==> src/rtl/fetch_pc_unit_if.sv <==
// Bus between the fetch PC unit and its environment: icache request/response,
// hazard/redirect/halt controls, and the fetch/decode latch feed.
interface fetch_pc_unit_if #(
    parameter int unsigned WORD_W = 32
);
    logic              ihit;
    logic [WORD_W-1:0] imemload;
    logic              imemREN;
    logic [WORD_W-1:0] imemaddr;
    logic              stall;
    logic              redirect_valid;
    logic [WORD_W-1:0] redirect_pc;
    logic              halt;
    logic              fd_update;
    logic              fd_flush;
    logic [WORD_W-1:0] fd_instruction;
    logic [WORD_W-1:0] fd_normal_pc;
    logic [WORD_W-1:0] fd_next_pc;

    // Environment side: drives cache responses and pipeline controls.
    modport master (
        output ihit, imemload, stall, redirect_valid, redirect_pc, halt,
        input  imemREN, imemaddr, fd_update, fd_flush,
        input  fd_instruction, fd_normal_pc, fd_next_pc
    );

    // Fetch unit side.
    modport slave (
        input  ihit, imemload, stall, redirect_valid, redirect_pc, halt,
        output imemREN, imemaddr, fd_update, fd_flush,
        output fd_instruction, fd_normal_pc, fd_next_pc
    );
endinterface

==> src/rtl/fetch_pc_unit.sv <==
// Instruction-fetch stage: owns the PC, issues icache reads and feeds the
// fetch/decode latch with update/flush controls and instruction/PC data.
module fetch_pc_unit #(
    parameter int unsigned         WORD_W  = 32,
    parameter logic [WORD_W-1:0]   PC_INIT = 32'h00000000
) (
    input  logic                   CLK,
    input  logic                   RST,
    fetch_pc_unit_if.slave         bus
);

    typedef enum logic [1:0] {
        ST_FETCH  = 2'd0,
        ST_DRAIN  = 2'd1,
        ST_HALTED = 2'd2
    } state_t;

    localparam logic [WORD_W-1:0] PC_STEP    = WORD_W'(4);
    localparam logic [WORD_W-1:0] ALIGN_MASK = ~(WORD_W'(3));

    state_t            state_q, state_d;
    logic [WORD_W-1:0] pc_q, pc_d;
    logic [WORD_W-1:0] pend_pc_q, pend_pc_d;

    logic              imem_ren_s;
    logic              fd_update_s;
    logic              fd_flush_s;
    logic [WORD_W-1:0] redirect_aligned_s;
    logic [WORD_W-1:0] pc_plus4_s;

    // Branch targets always land on a word boundary.
    function automatic logic [WORD_W-1:0] align_word(input logic [WORD_W-1:0] addr);
        return addr & ALIGN_MASK;
    endfunction

    // State, PC and pending-redirect registers.
    always_ff @(posedge CLK) begin
        if (RST) begin
            state_q   <= ST_FETCH;
            pc_q      <= PC_INIT;
            pend_pc_q <= {WORD_W{1'b0}};
        end else begin
            state_q   <= state_d;
            pc_q      <= pc_d;
            pend_pc_q <= pend_pc_d;
        end
    end

    // Next state, next PC and latch controls; halt > redirect > stall > ihit.
    always_comb begin
        state_d            = state_q;
        pc_d               = pc_q;
        pend_pc_d          = pend_pc_q;
        imem_ren_s         = 1'b1;
        fd_update_s        = 1'b0;
        fd_flush_s         = 1'b0;
        redirect_aligned_s = align_word(bus.redirect_pc);
        pc_plus4_s         = pc_q + PC_STEP;

        case (state_q)
            ST_FETCH: begin
                if (bus.halt) begin
                    state_d    = ST_HALTED;
                    fd_flush_s = 1'b1;
                end else if (bus.redirect_valid) begin
                    fd_flush_s = 1'b1;
                    if (bus.ihit) begin
                        pc_d = redirect_aligned_s;
                    end else begin
                        // Miss in flight at pc: hold the address until it returns.
                        pend_pc_d = redirect_aligned_s;
                        state_d   = ST_DRAIN;
                    end
                end else if (bus.stall) begin
                    pc_d = pc_q;
                end else if (bus.ihit) begin
                    fd_update_s = 1'b1;
                    pc_d        = pc_plus4_s;
                end else begin
                    pc_d = pc_q;
                end
            end

            ST_DRAIN: begin
                if (bus.halt) begin
                    state_d = ST_HALTED;
                end else begin
                    if (bus.redirect_valid) begin
                        pend_pc_d = redirect_aligned_s;
                    end else begin
                        pend_pc_d = pend_pc_q;
                    end
                    // Wrong-path word is dropped; resume at the newest target.
                    if (bus.ihit) begin
                        pc_d    = bus.redirect_valid ? redirect_aligned_s : pend_pc_q;
                        state_d = ST_FETCH;
                    end else begin
                        pc_d = pc_q;
                    end
                end
            end

            ST_HALTED: begin
                imem_ren_s = 1'b0;
            end

            default: begin
                imem_ren_s = 1'b0;
                state_d    = ST_FETCH;
            end
        endcase
    end

    assign bus.imemREN        = imem_ren_s;
    assign bus.imemaddr       = pc_q;
    assign bus.fd_update      = fd_update_s;
    assign bus.fd_flush       = fd_flush_s;
    assign bus.fd_instruction = bus.imemload;
    assign bus.fd_normal_pc   = pc_plus4_s;
    assign bus.fd_next_pc     = pc_d;

endmodule

==> src/flat_wrapper.sv <==
// flat-port wrapper written by rule: the top's interface ports become plain ports
module fetch_pc_unit_flat 
#(
    parameter int unsigned         WORD_W  = 32,
    parameter logic [WORD_W-1:0]   PC_INIT = 32'h00000000
)
  (CLK, RST, bus_ihit, bus_imemload, bus_stall, bus_redirect_valid, bus_redirect_pc, bus_halt, bus_imemREN, bus_imemaddr, bus_fd_update, bus_fd_flush, bus_fd_instruction, bus_fd_normal_pc, bus_fd_next_pc);
  fetch_pc_unit_if #(.WORD_W(WORD_W)) bus_i ();
  input  logic CLK;
  input  logic RST;
  input wire logic [$bits(bus_i.ihit)-1:0] bus_ihit;
  input wire logic [$bits(bus_i.imemload)-1:0] bus_imemload;
  input wire logic [$bits(bus_i.stall)-1:0] bus_stall;
  input wire logic [$bits(bus_i.redirect_valid)-1:0] bus_redirect_valid;
  input wire logic [$bits(bus_i.redirect_pc)-1:0] bus_redirect_pc;
  input wire logic [$bits(bus_i.halt)-1:0] bus_halt;
  output wire logic [$bits(bus_i.imemREN)-1:0] bus_imemREN;
  output wire logic [$bits(bus_i.imemaddr)-1:0] bus_imemaddr;
  output wire logic [$bits(bus_i.fd_update)-1:0] bus_fd_update;
  output wire logic [$bits(bus_i.fd_flush)-1:0] bus_fd_flush;
  output wire logic [$bits(bus_i.fd_instruction)-1:0] bus_fd_instruction;
  output wire logic [$bits(bus_i.fd_normal_pc)-1:0] bus_fd_normal_pc;
  output wire logic [$bits(bus_i.fd_next_pc)-1:0] bus_fd_next_pc;
  assign bus_i.ihit = bus_ihit;
  assign bus_i.imemload = bus_imemload;
  assign bus_i.stall = bus_stall;
  assign bus_i.redirect_valid = bus_redirect_valid;
  assign bus_i.redirect_pc = bus_redirect_pc;
  assign bus_i.halt = bus_halt;
  assign bus_imemREN = bus_i.imemREN;
  assign bus_imemaddr = bus_i.imemaddr;
  assign bus_fd_update = bus_i.fd_update;
  assign bus_fd_flush = bus_i.fd_flush;
  assign bus_fd_instruction = bus_i.fd_instruction;
  assign bus_fd_normal_pc = bus_i.fd_normal_pc;
  assign bus_fd_next_pc = bus_i.fd_next_pc;
  fetch_pc_unit #(.WORD_W(WORD_W), .PC_INIT(PC_INIT)) u_core (.CLK(CLK), .RST(RST), .bus(bus_i));
endmodule
==> config.mk <==
export PLATFORM = asap7
export DESIGN_NAME = fetch_pc_unit_flat
export DESIGN_NICKNAME = d
export VERILOG_FILES = /design/src/rtl/fetch_pc_unit_if.sv /design/src/rtl/fetch_pc_unit.sv /design/src/flat_wrapper.sv
export SDC_FILE = /design/constraint.sdc
export NUM_CORES = 1
export LEC_CHECK = 0
export BUFFER_PORTS_ARGS = -buffer_cell BUFx2_ASAP7_75t_R
export CORE_ASPECT_RATIO = 0.6
export CORE_MARGIN = 1.5
export CORE_UTILIZATION = 45
export CORNER = BC
export CTS_CLUSTER_DIAMETER = 40
export DETAILED_ROUTE_END_ITERATION = 8
export PLACE_DENSITY_LB_ADDON = 0.15
export SYNTH_ARGS = -nofsm -noshare
export SYNTH_HDL_FRONTEND = slang
export SYNTH_SLANG_ARGS = --single-unit
==> constraint.sdc <==
# times in ps, capacitances in fF
create_clock -name CLK -period 410 [get_ports CLK]
set_input_delay 0 -clock CLK [delete_from_list [all_inputs] [get_ports CLK]]
set_output_delay 0 -clock CLK [all_outputs]
set_load 10 [all_outputs]
==> results of run 1 <==
==> worst register-to-register path: stages, from the launching register on <==
cell      delay (ps)
DFFHQNx1          57
OR5x1             63
OR4x1             67
OR4x2             51
AO21x1            23
AO221x1           25
INVx2              5
==> cells by family after synthesis <==
kind of cell	share of synthesized area
buffers and inverters	0.125
flip-flops	0.261
AND/OR/NAND/NOR	0.235
AO/OA/AOI/OAI	0.337
XOR/XNOR	0.0414
==> synth_stat cells (2+ instances only) <==
| cell type | number | share of area |
|---|---|---|
| OA22x2 | 3 | 0.0059 |
| OAI21x1 | 13 | 0.021 |
| OAI22x1 | 4 | 0.0079 |
| DFFHQNx1 | 66 | 0.26 |
| OR3x1 | 23 | 0.027 |
| AND3x1 | 13 | 0.015 |
| AO221x1 | 15 | 0.030 |
| AND4x1 | 4 | 0.0055 |
| XNOR2x2 | 18 | 0.039 |
| AO32x1 | 15 | 0.024 |
| OA21x2 | 34 | 0.047 |
| AOI21x1 | 7 | 0.011 |
| NOR2x1 | 21 | 0.025 |
| OR4x1 | 12 | 0.017 |
| NAND2x1 | 58 | 0.069 |
| AO21x1 | 52 | 0.062 |
| OA211x2 | 46 | 0.073 |
| NOR3x1 | 2 | 0.0044 |
| AOI221x1 | 9 | 0.025 |
| INVx1 | 59 | 0.035 |
| BUFx2 | 81 | 0.080 |
| AOI22x1 | 11 | 0.022 |
| AND2x2 | 32 | 0.038 |
| OR5x1 | 6 | 0.0095 |
| OR2x2 | 16 | 0.019 |
| BUFx6f | 4 | 0.0079 |
==> area by class of cell <==
cell class              instances  area share
clock inverters                 1    0.000826
repair buffers                235       0.196
flip-flops and latches         66       0.218
inverters                      60      0.0299
well taps                      72      0.0238
clock buffers                  14      0.0187
multi-input cells             422       0.512
==> power by group through the flow <==
stage / Sequential [mW] / Clock [mW] / Combinational [mW]
detailed placement: 0.289 / 0 / 0.302
CTS: 0.281 / 0.190 / 0.321
global route: 0.282 / 0.198 / 0.332
floorplan: 0.286 / 0 / 0.276
global placement: 0.289 / 0 / 0.301
finish: 0.281 / 0.189 / 0.322
==> what timing repair did <==
action / CTS / global route
resized for setup: 0 / 0
hold endpoints to repair: 47 / 3
hold buffers: 89 / 3
==> state kept, by name, indices dropped and copies added (netlist names) <==
| register | flops |
|---|---|
| u_core.bus.imemaddr | 32 |
| u_core.pend_pc_q | 32 |
| u_core.state_q | 2 |
==> routing by layer <==
metal | GRT usage | up-vias | share of wire
M7 | 0 | - | 0
M6 | 0.00168 | 0 | 0.00093
M5 | 0.0236 | 22 | 0.041
M4 | 0.0411 | 154 | 0.15
M3 | 0.170 | 630 | 0.40
M2 | 0.255 | 3592 | 0.41
M1 | - | 2535 | -
==> metrics by stage <==
step / instances / area [sq um] / worst slack, ps / total power, mW
final: 870 / 88.2 / 41.0 / 0.791
after global routing: 870 / 88.2 / 31.9 / 0.812
after CTS: 867 / 88.0 / 45.1 / 0.792
after detailed placement: 763 / 79.8 / 97.7 / 0.591
after global placement: 763 / 79.8 / 102 / 0.590
after floorplan: 634 / 73.6 / 117 / 0.562
==> worst min-delay path by stage <==
stage | start | end | slack, ps | cells past startpoint
floorplan | RST | u_core.bus.imemaddr[25] | 6 | 2
finish | bus_imemload[20] | bus_fd_instruction[20] | 0.2 | 0
global route | bus_imemload[9] | bus_fd_instruction[9] | 0.2 | 0
global placement | bus_imemload[14] | bus_fd_instruction[14] | 0.2 | 0
CTS | bus_redirect_pc[12] | u_core.pend_pc_q[12] | 0.006 | 4
detailed placement | bus_imemload[14] | bus_fd_instruction[14] | 0.2 | 0
==> summary.md, run 1 <==
| Metric | Value |
|---|---|
| M3 WL | 859 um |
| Initial Utilization | 0.460 |
| Hold Slack | between 0.2 and 0.25 ps |
| Clock Sinks | 66 |
| Antenna-violating nets left | 0 |
| Total global routing overflow | 0 |
| FF/Latch Area | 19.2 sq um |
| Total routed wirelength | 2140 um |
| CP max stage cell | OR4x1 |
| Max_slew headroom | 0.535 |
| IO Port Bufs | 134 |
| Worst Path Max Fanout | 12 |
| Number of global-route vias before repair | 6031 |
| Post-DR wirelength/cell | ~2.5 um |
| Initial detailed-routing violation count | about 170 |
| Crit path buffers/inverters | 1 |
| Root Driver | BUFx4 |
| Switching power | just over 300 uW |
| Cells along the critical path | OR5x1 -> OR4x1 -> OR4x1 -> AO32x1 -> OR3x1 -> AND2x2 -> BUFx2 |
| Hpwl dp | 1580 um |
| Most used cell, CP | OR4x1 |
| Bufs on Longest Clock Path | 2 |
| Critical R2R Capture | u_core.bus.imemaddr[21] |
| Max-Cap Viols | 0 |
| Gr usage total | 0.0999 |
| DR WL M4 | 315 um |
| Status | finished clean |
| Worst Reg-to-Reg Cells | 6 |
| CP Launch Type | flip-flop |
| Syn_nets | about 700 |
| Top-Level Pins | 201 |
| Core box area | 160 sq um |
| Peak supply drop | 3.03 mV |
| Layout cell share with drive strength beyond 1 | 0.509 |
| Clock power share | 0.238 |
| Required time of the critical path | about 410 ps |
| Antenna fix cells | 0 |
| First-pass GRT wire length | 3240 um |
| Post-Syn Area per Cell | 0.116 sq um |
| CP delay by family, top | simple AND/OR/NAND/NOR gates |
| Critical path endpoint | bus_fd_next_pc[24] |
| Critical Path Sink Type | output port |
| Final Skew | 3.91 ps |
| Synth Instances | 634 |
| PwrDens | between 8000 and 9000 nW/um^2 |
| Fin crit share | 0.900 |
| Placer Congestion | 0.577 |
| Final setup vio count | 0 |
| Commonest non-fill, non-tap cell in the layout | BUFx2 |
| Area growth from synthesis to layout | 19.8% |
| Async set-reset flop share out of synthesis | 0 |
| Ys flop type | DFFHQNx1 |
| Via/cell ratio | 7.97 |
| RSZ-0062 raised after global routing | no |
| Setup bufs post-CTS | 0 |
| Largest net degree at the start of global routing | 56 |
| Commonest cells after routing, fill and taps aside | 228 x BUFx2, 66 x DFFHQNx1, 59 x INVx1 |
| Fmax | ~2700 MHz |
| Multi-input combinational cell area | approximately 45 sq um |
| Hold Crit Class | in -> out |
| Crit path depth | 7 |
| LEAKAGE | 55.8 nW |
| Die Ht | between 10 and 15 um |
| Filler instances | between 900 and 1000 |
| Power Internal | 481 uW |
| Combinational Power Share | 0.407 |
| Worst EP arrival | 369 ps |
| CTS tree | built |
| Seq/Total Area, Yosys | 0.261 |
| Post-synth design cell area | 73.6 sq um |
| Fin Setup TNS | 0 ps |
| Die span in x | 19.5 um |
| TritonCTS Buffers | 9 |
| Clock latency on the worst-skew pair | between 40 and 50 ps |
| Final #Nets | 864 |
| Die Area | 252 sq um |
| # H-tree levels | 3 |
| Clock Pin Slew Worst Setup and Hold Paths | 16 ps |
| Critical Path Source | u_core.bus.imemaddr[2] |
| Sequential share of power | 0.355 |
| Drt first pass iters | 4 |
| Slew @ Worst Pin | 149 ps |
| Fin. Hold Viols | 0 |
| Max-slew violations | 0 |
| Remaining DRCs | 0 |
| Tmin final | 369 ps |
| Distinct cells, synth | 36 |
| DRT M2 WL | 874 um |
| Total number of vias | 6933 |
| Yosys warnings | 1 |
| Kind of critical path | reg -> out |
| Site Rows | 36 |
| Switching portion of total power | 0.392 |
| Core Util, Final | 0.551 |
| Synthesis-stage register bit count | 66 |
| Internal reg-to-reg setup slack | 112 ps |
| CP max stage delay | 63 ps |
| Reg2reg start | u_core.bus.imemaddr[2] |
Note: power is estimated with default switching activity, not from simulation.
==> run 2, diff against run 1 <==
- CORE_UTILIZATION: 45 -> 28
==> run 2 against run 1 <==
- first-iteration DRC count increased by 29%
- hold slack about the same
- sequential share of layout area down 0.26 points
- via count rose by 0.95%
- flip-flop and latch count stayed put
- utilization down 21 points
- routed wire length grew 18%
- sequential power about the same
- critical path depth grew 1
- design area up 1.2%
- power rose by 2.7%
==> summary.md, run 2 (synthesized netlist as in run 1, its figures left out) <==
| Metric | Value |
|---|---|
| Status | finished clean |
| RSZ-0062 raised after global routing | no |
| Critical path endpoint | bus_fd_next_pc[19] |
| Drt first pass iters | 4 |
| Kind of critical path | reg -> out |
| DR WL M4 | about 290 um |
| Critical R2R Capture | u_core.bus.imemaddr[19] |
| Site Rows | 46 |
| Initial Utilization | 0.284 |
| Core box area | 260 sq um |
| Required time of the critical path | 410 ps |
| Root Driver | BUFx4 |
| Final instance area | between 80 and 90 sq um |
| Fmax | 2650 MHz |
| Clock Pin Slew Worst Setup and Hold Paths | 17 ps |
| Final #Nets | 868 |
| Hpwl dp | 1860 um |
| Hold Path Stages | 0 |
| Peak supply drop | 2.02 mV |
| Die span in x | 23.9 um |
| Reg2reg start | u_core.state_q[1] |
| Die Ht | 15.6 um |
| Critical Path Source | u_core.state_q[1] |
| Critical Path Sink Type | output port |
| Area growth from synthesis to layout | 21.2% |
| Initial detailed-routing violation count | 224 |
| Largest net degree at the start of global routing | 63 |
| First-pass GRT wire length | 3640 um |
| PwrDens | 9100 nW/um^2 |
| IO Port Bufs | 134 |
| Final setup vio count | 0 |
| TritonCTS Buffers | 9 |
| Die Area | 372 sq um |
| Fin. Hold Viols | 0 |
| Max-Cap Viols | 0 |
| Via/cell ratio | 7.83 |
| Cells after DPL | slightly below 800 |
| Antenna fix cells | 0 |
| Commonest non-fill, non-tap cell in the layout | BUFx2 |
| CP Launch Type | flip-flop |
| Total global routing overflow | 0 |
| Max-slew violations | 0 |
| LEAKAGE | 56.3 nW |
| Core Util, Final | 0.344 |
| M3 WL | 1010 um |
| Max_slew headroom | 0.483 |
| Gr usage total | 0.0796 |
| Fin Setup TNS | 0 ps |
| Layout cell share with drive strength beyond 1 | 0.511 |
| # H-tree levels | 3 |
| Fin cells | slightly below 900 |
| Total number of vias | 6999 |
| Post-DR wirelength/cell | roughly 2.8 um |
| Worst Path Max Fanout | 22 |
| Commonest cells after routing, fill and taps aside | 230 x BUFx2, 66 x DFFHQNx1, 59 x INVx1 |
| Clock Sinks | 66 |
| Placed cell area | 80.5 sq um |
| Fin crit share | 0.919 |
| Worst EP arrival | 377 ps |
| Hold Crit Class | in -> out |
| Worst Reg-to-Reg Cells | 7 |
| Internal reg-to-reg setup slack | roughly 98 ps |
| Total routed wirelength | ~2500 um |
| Placer Congestion | 0.568 |
| Clock latency on the worst-skew pair | 49 ps |
| DRT M2 WL | 1110 um |
| Tmin final | 377 ps |
| Number of global-route vias before repair | 6113 |
| Slew @ Worst Pin | 165 ps |
| Bufs on Longest Clock Path | 2 |
| Remaining DRCs | 0 |
| CTS tree | built |
| Antenna-violating nets left | 0 |
| Top-Level Pins | 201 |
| Final Skew | 3.26 ps |
## run 2: cell count changes in the layout (fill, tap and decap cells not counted), sizes merged
cell	previous run	this run
BUF	249	254
INV	61	60
## run 2: worst min-delay path by stage
stage / start / to
floorplan: RST / u_core.bus.imemaddr[25]
global placement: bus_imemload[12] / bus_fd_instruction[12]
detailed placement: bus_imemload[12] / bus_fd_instruction[12]
CTS: bus_imemload[12] / bus_fd_instruction[12]
global route: bus_imemload[20] / bus_fd_instruction[20]
finish: bus_imemload[31] / bus_fd_instruction[31]
## run 2: per-layer routing
metal / vias to the layer above / global-route usage / share of wire
M1: 2543 / - / -
M2: 3775 / 0.208 / 0.44
M3: 519 / 0.129 / 0.40
M4: 136 / 0.0318 / 0.12
M5: 26 / 0.0219 / 0.040
M6: 0 / 0.00221 / 0.0012
M7: - / 0 / 0
## run 2: worst max-delay path, cell delays in order (launching register included)
cell	delay, ps
DFFHQNx1	74
NAND2x1	13
OR5x1	65
INVx1	38
BUFx3	34
AND2x2	25
AO21x1	15
OA21x2	16
BUFx2	25
## run 2: metrics by stage
stage,setup slack [ps],hold slack (ps),power (mW)
after floorplan,117,5.97,0.562
after global placement,93.6,0.205,0.595
after detailed placement,93.2,0.205,0.596
after CTS,37.8,0.205,0.817
after global routing,22.6,0.221,0.835
final,33.1,0.203,0.813
## run 2: where the power goes
group	internal, mW	total [mW]	switching (mW)
registers	0.262	0.282	0.0198
clock network	0.111	0.205	0.0941
logic	0.122	0.325	0.204
total	0.495	0.813	0.318
## run 2: timing repair
item                      CTS  global route
hold endpoints to repair   50             0
hold buffers               95             0
gates resized for setup     0             0
setup buffers               0             0
## run 2: area by class of cell
class                           count  area [sq um]
Fill cell                        1315           170
Multi-Input combinational cell    422          45.2
Sequential cell                    66          19.2
Timing Repair Buffer              239          17.6
Tap cell                           92          2.68
Inverter                           60          2.64
Clock buffer                       15          1.90
==> run 3, diff against run 2 <==
- clock period: 410 -> 340 ps (I/O delays scaled with it)
==> run 3 against run 2 <==
- count of clock-buffer cells in the layout stayed put
- largest cell class unchanged
- die area unchanged
- routed wire length decreased by 0.28%
- worst setup slack worse by 22 ps
- non-clock buffer count shrank 1
- cell count is the same
- sequential share of layout area grew 0.061 points
- combinational power increased by 21%
- clock power increased by 8%
- critical endpoint is now bus_fd_next_pc[24]
==> summary.md, run 3 (synthesized netlist as in run 1, its figures left out) <==
| Metric | Value |
|---|---|
| Clock latency on the worst-skew pair | 50 ps |
| Fin Setup TNS | 0 ps |
| Number of global-route vias before repair | roughly 6200 |
| CP max stage delay | ~53 ps |
| Die Area | around 370 sq um |
| IO Port Bufs | 134 |
| Power Internal | 571 uW |
| Site Rows | 46 |
| TritonCTS Buffers | 9 |
| Crit path buffers/inverters | 1 |
| Sequential share of power | 0.356 |
| Switching power | 383 uW |
| CTS tree | built |
| Worst EP arrival | 329 ps |
| CP max stage cell | DFFHQNx1 |
| Initial Utilization | 0.284 |
| Critical Path Sink Type | output port |
| Gr usage total | 0.0795 |
| PwrDens | 10700 nW/um^2 |
| Tmin final | 329 ps |
| Tot Pwr | 954 uW |
| Combinational Power Share | 0.411 |
| Clock Sinks | 66 |
| Cells along the critical path | OR5x1 -> OR4x2 -> OR4x1 -> AO32x1 -> OR3x1 -> AND2x2 -> BUFx2 |
| LEAKAGE | 56.5 nW |
| Status | finished clean |
| RSZ-0062 raised after global routing | no |
| Fin. Hold Viols | 0 |
| Peak supply drop | ~2.3 mV |
| Kind of critical path | reg -> out |
| Hpwl dp | 1870 um |
| Final #Nets | between 800 and 900 |
| Total routed wirelength | roughly 2500 um |
| Antenna-violating nets left | 0 |
| Final setup vio count | 0 |
| Post-DR wirelength/cell | ~2.8 um |
| Worst Path Max Fanout | 12 |
| Layout cell share with drive strength beyond 1 | 0.520 |
| First-pass GRT wire length | 3650 um |
| Top-Level Pins | 201 |
| Initial detailed-routing violation count | between 150 and 200 |
| Clock power share | 0.233 |
| Total number of vias | between 7000 and 8000 |
| Fin crit share | 0.969 |
| Final Skew | 3.83 ps |
| Commonest cells after routing, fill and taps aside | 230 x BUFx2, 64 x DFFHQNx1, 58 x INVx1, 58 x NAND2x1, 51 x AO21x1 |
| Die Ht | between 15 and 20 um |
| Total global routing overflow | 0 |
| CP Launch Type | flip-flop |
| Slew @ Worst Pin | 104 ps |
| # H-tree levels | 3 |
| Drt first pass iters | 5 |
| Clock Pin Slew Worst Setup and Hold Paths | 19 ps |
| Die span in x | between 20 and 25 um |
| Placer Congestion | between 0.5 and 0.6 |
| Required time of the critical path | ~340 ps |
| Fmax | 3040 MHz |
| Antenna fix cells | 0 |
| Max-Cap Viols | 0 |
| Max-slew violations | 0 |
| Max_slew headroom | 0.675 |
| Largest net degree at the start of global routing | 46 |
| Hold Crit Class | in -> out |
| Setup bufs post-CTS | 0 |
| Hold Slack | 0.203 ps |
| Via/cell ratio | 7.84 |
| CP delay by family, top | simple AND/OR/NAND/NOR gates |
| Area growth from synthesis to layout | 21.1% |
| Remaining DRCs | 0 |
| Switching portion of total power | 0.401 |
| Bufs on Longest Clock Path | 2 |
| Commonest non-fill, non-tap cell in the layout | BUFx2 |
| Core box area | 260 sq um |
| Root Driver | BUFx4 |
run 3: changes by cell type in the layout (fill, tap and decap cells not counted), sizes merged:
cell  delta
BUF      -1
INV      +1
run 3: per-layer routing:
layer,routed length [um],vias up,global-route usage
M2,1140,3771,0.209
M5,101,26,0.0222
M7,0,-,0
M3,987,525,0.127
M4,282,146,0.0322
M6,3,0,0.00221
M1,-,2542,-
run 3: stage by stage:
stage / setup WS, ps / utilization / area, sq um / instances
after global routing: 0.382 / 0.344 / 89.2 / 894
after detailed placement: 52.2 / 0.311 / 80.6 / 785
after floorplan: 47.5 / - / 73.6 / 634
after global placement: 53.2 / 0.311 / 80.6 / 785
after CTS: 3.48 / 0.343 / 89.1 / 894
final: 10.7 / 0.344 / 89.2 / 894
run 3: power groups by stage:
stage / registers, mW / clock network, mW / logic, mW
4_1_cts: 0.340 / 0.224 / 0.393
3_5_place_dp: 0.350 / 0 / 0.369
5_1_grt: 0.341 / 0.233 / 0.405
2_1_floorplan: 0.345 / 0 / 0.333
6_report: 0.340 / 0.222 / 0.392
3_3_place_gp: 0.350 / 0 / 0.367
run 3: repair_timing:
item | 4_1_cts | 5_1_grt
resized for setup | 1 | 6
hold endpoints to repair | 49 | 0
setup endpoints to repair | 1 | 6
hold buffers | 93 | 0
run 3: worst paths after layout:
check	start	end	slack, ps	cells after the start
worst max-delay path	u_core.bus.imemaddr[3]	bus_fd_next_pc[24]	11	7
worst max register to register	u_core.state_q[1]	u_core.pend_pc_q[24]	59	7
worst min register to register	u_core.pend_pc_q[0]	u_core.pend_pc_q[0]	44	2
worst min-delay path	bus_imemload[31]	bus_fd_instruction[31]	0.2	0
run 3: final cells by class:
cell class | instances | area, sq um
clock buffers | 15 | 1.60
clock inverters | 1 | 0.0729
fillers | 1313 | 170
inverters | 60 | 2.65
multi-input cells | 422 | 45.3
flip-flops and latches | 66 | 19.3
well taps | 92 | 2.68
repair buffers | 238 | 17.6
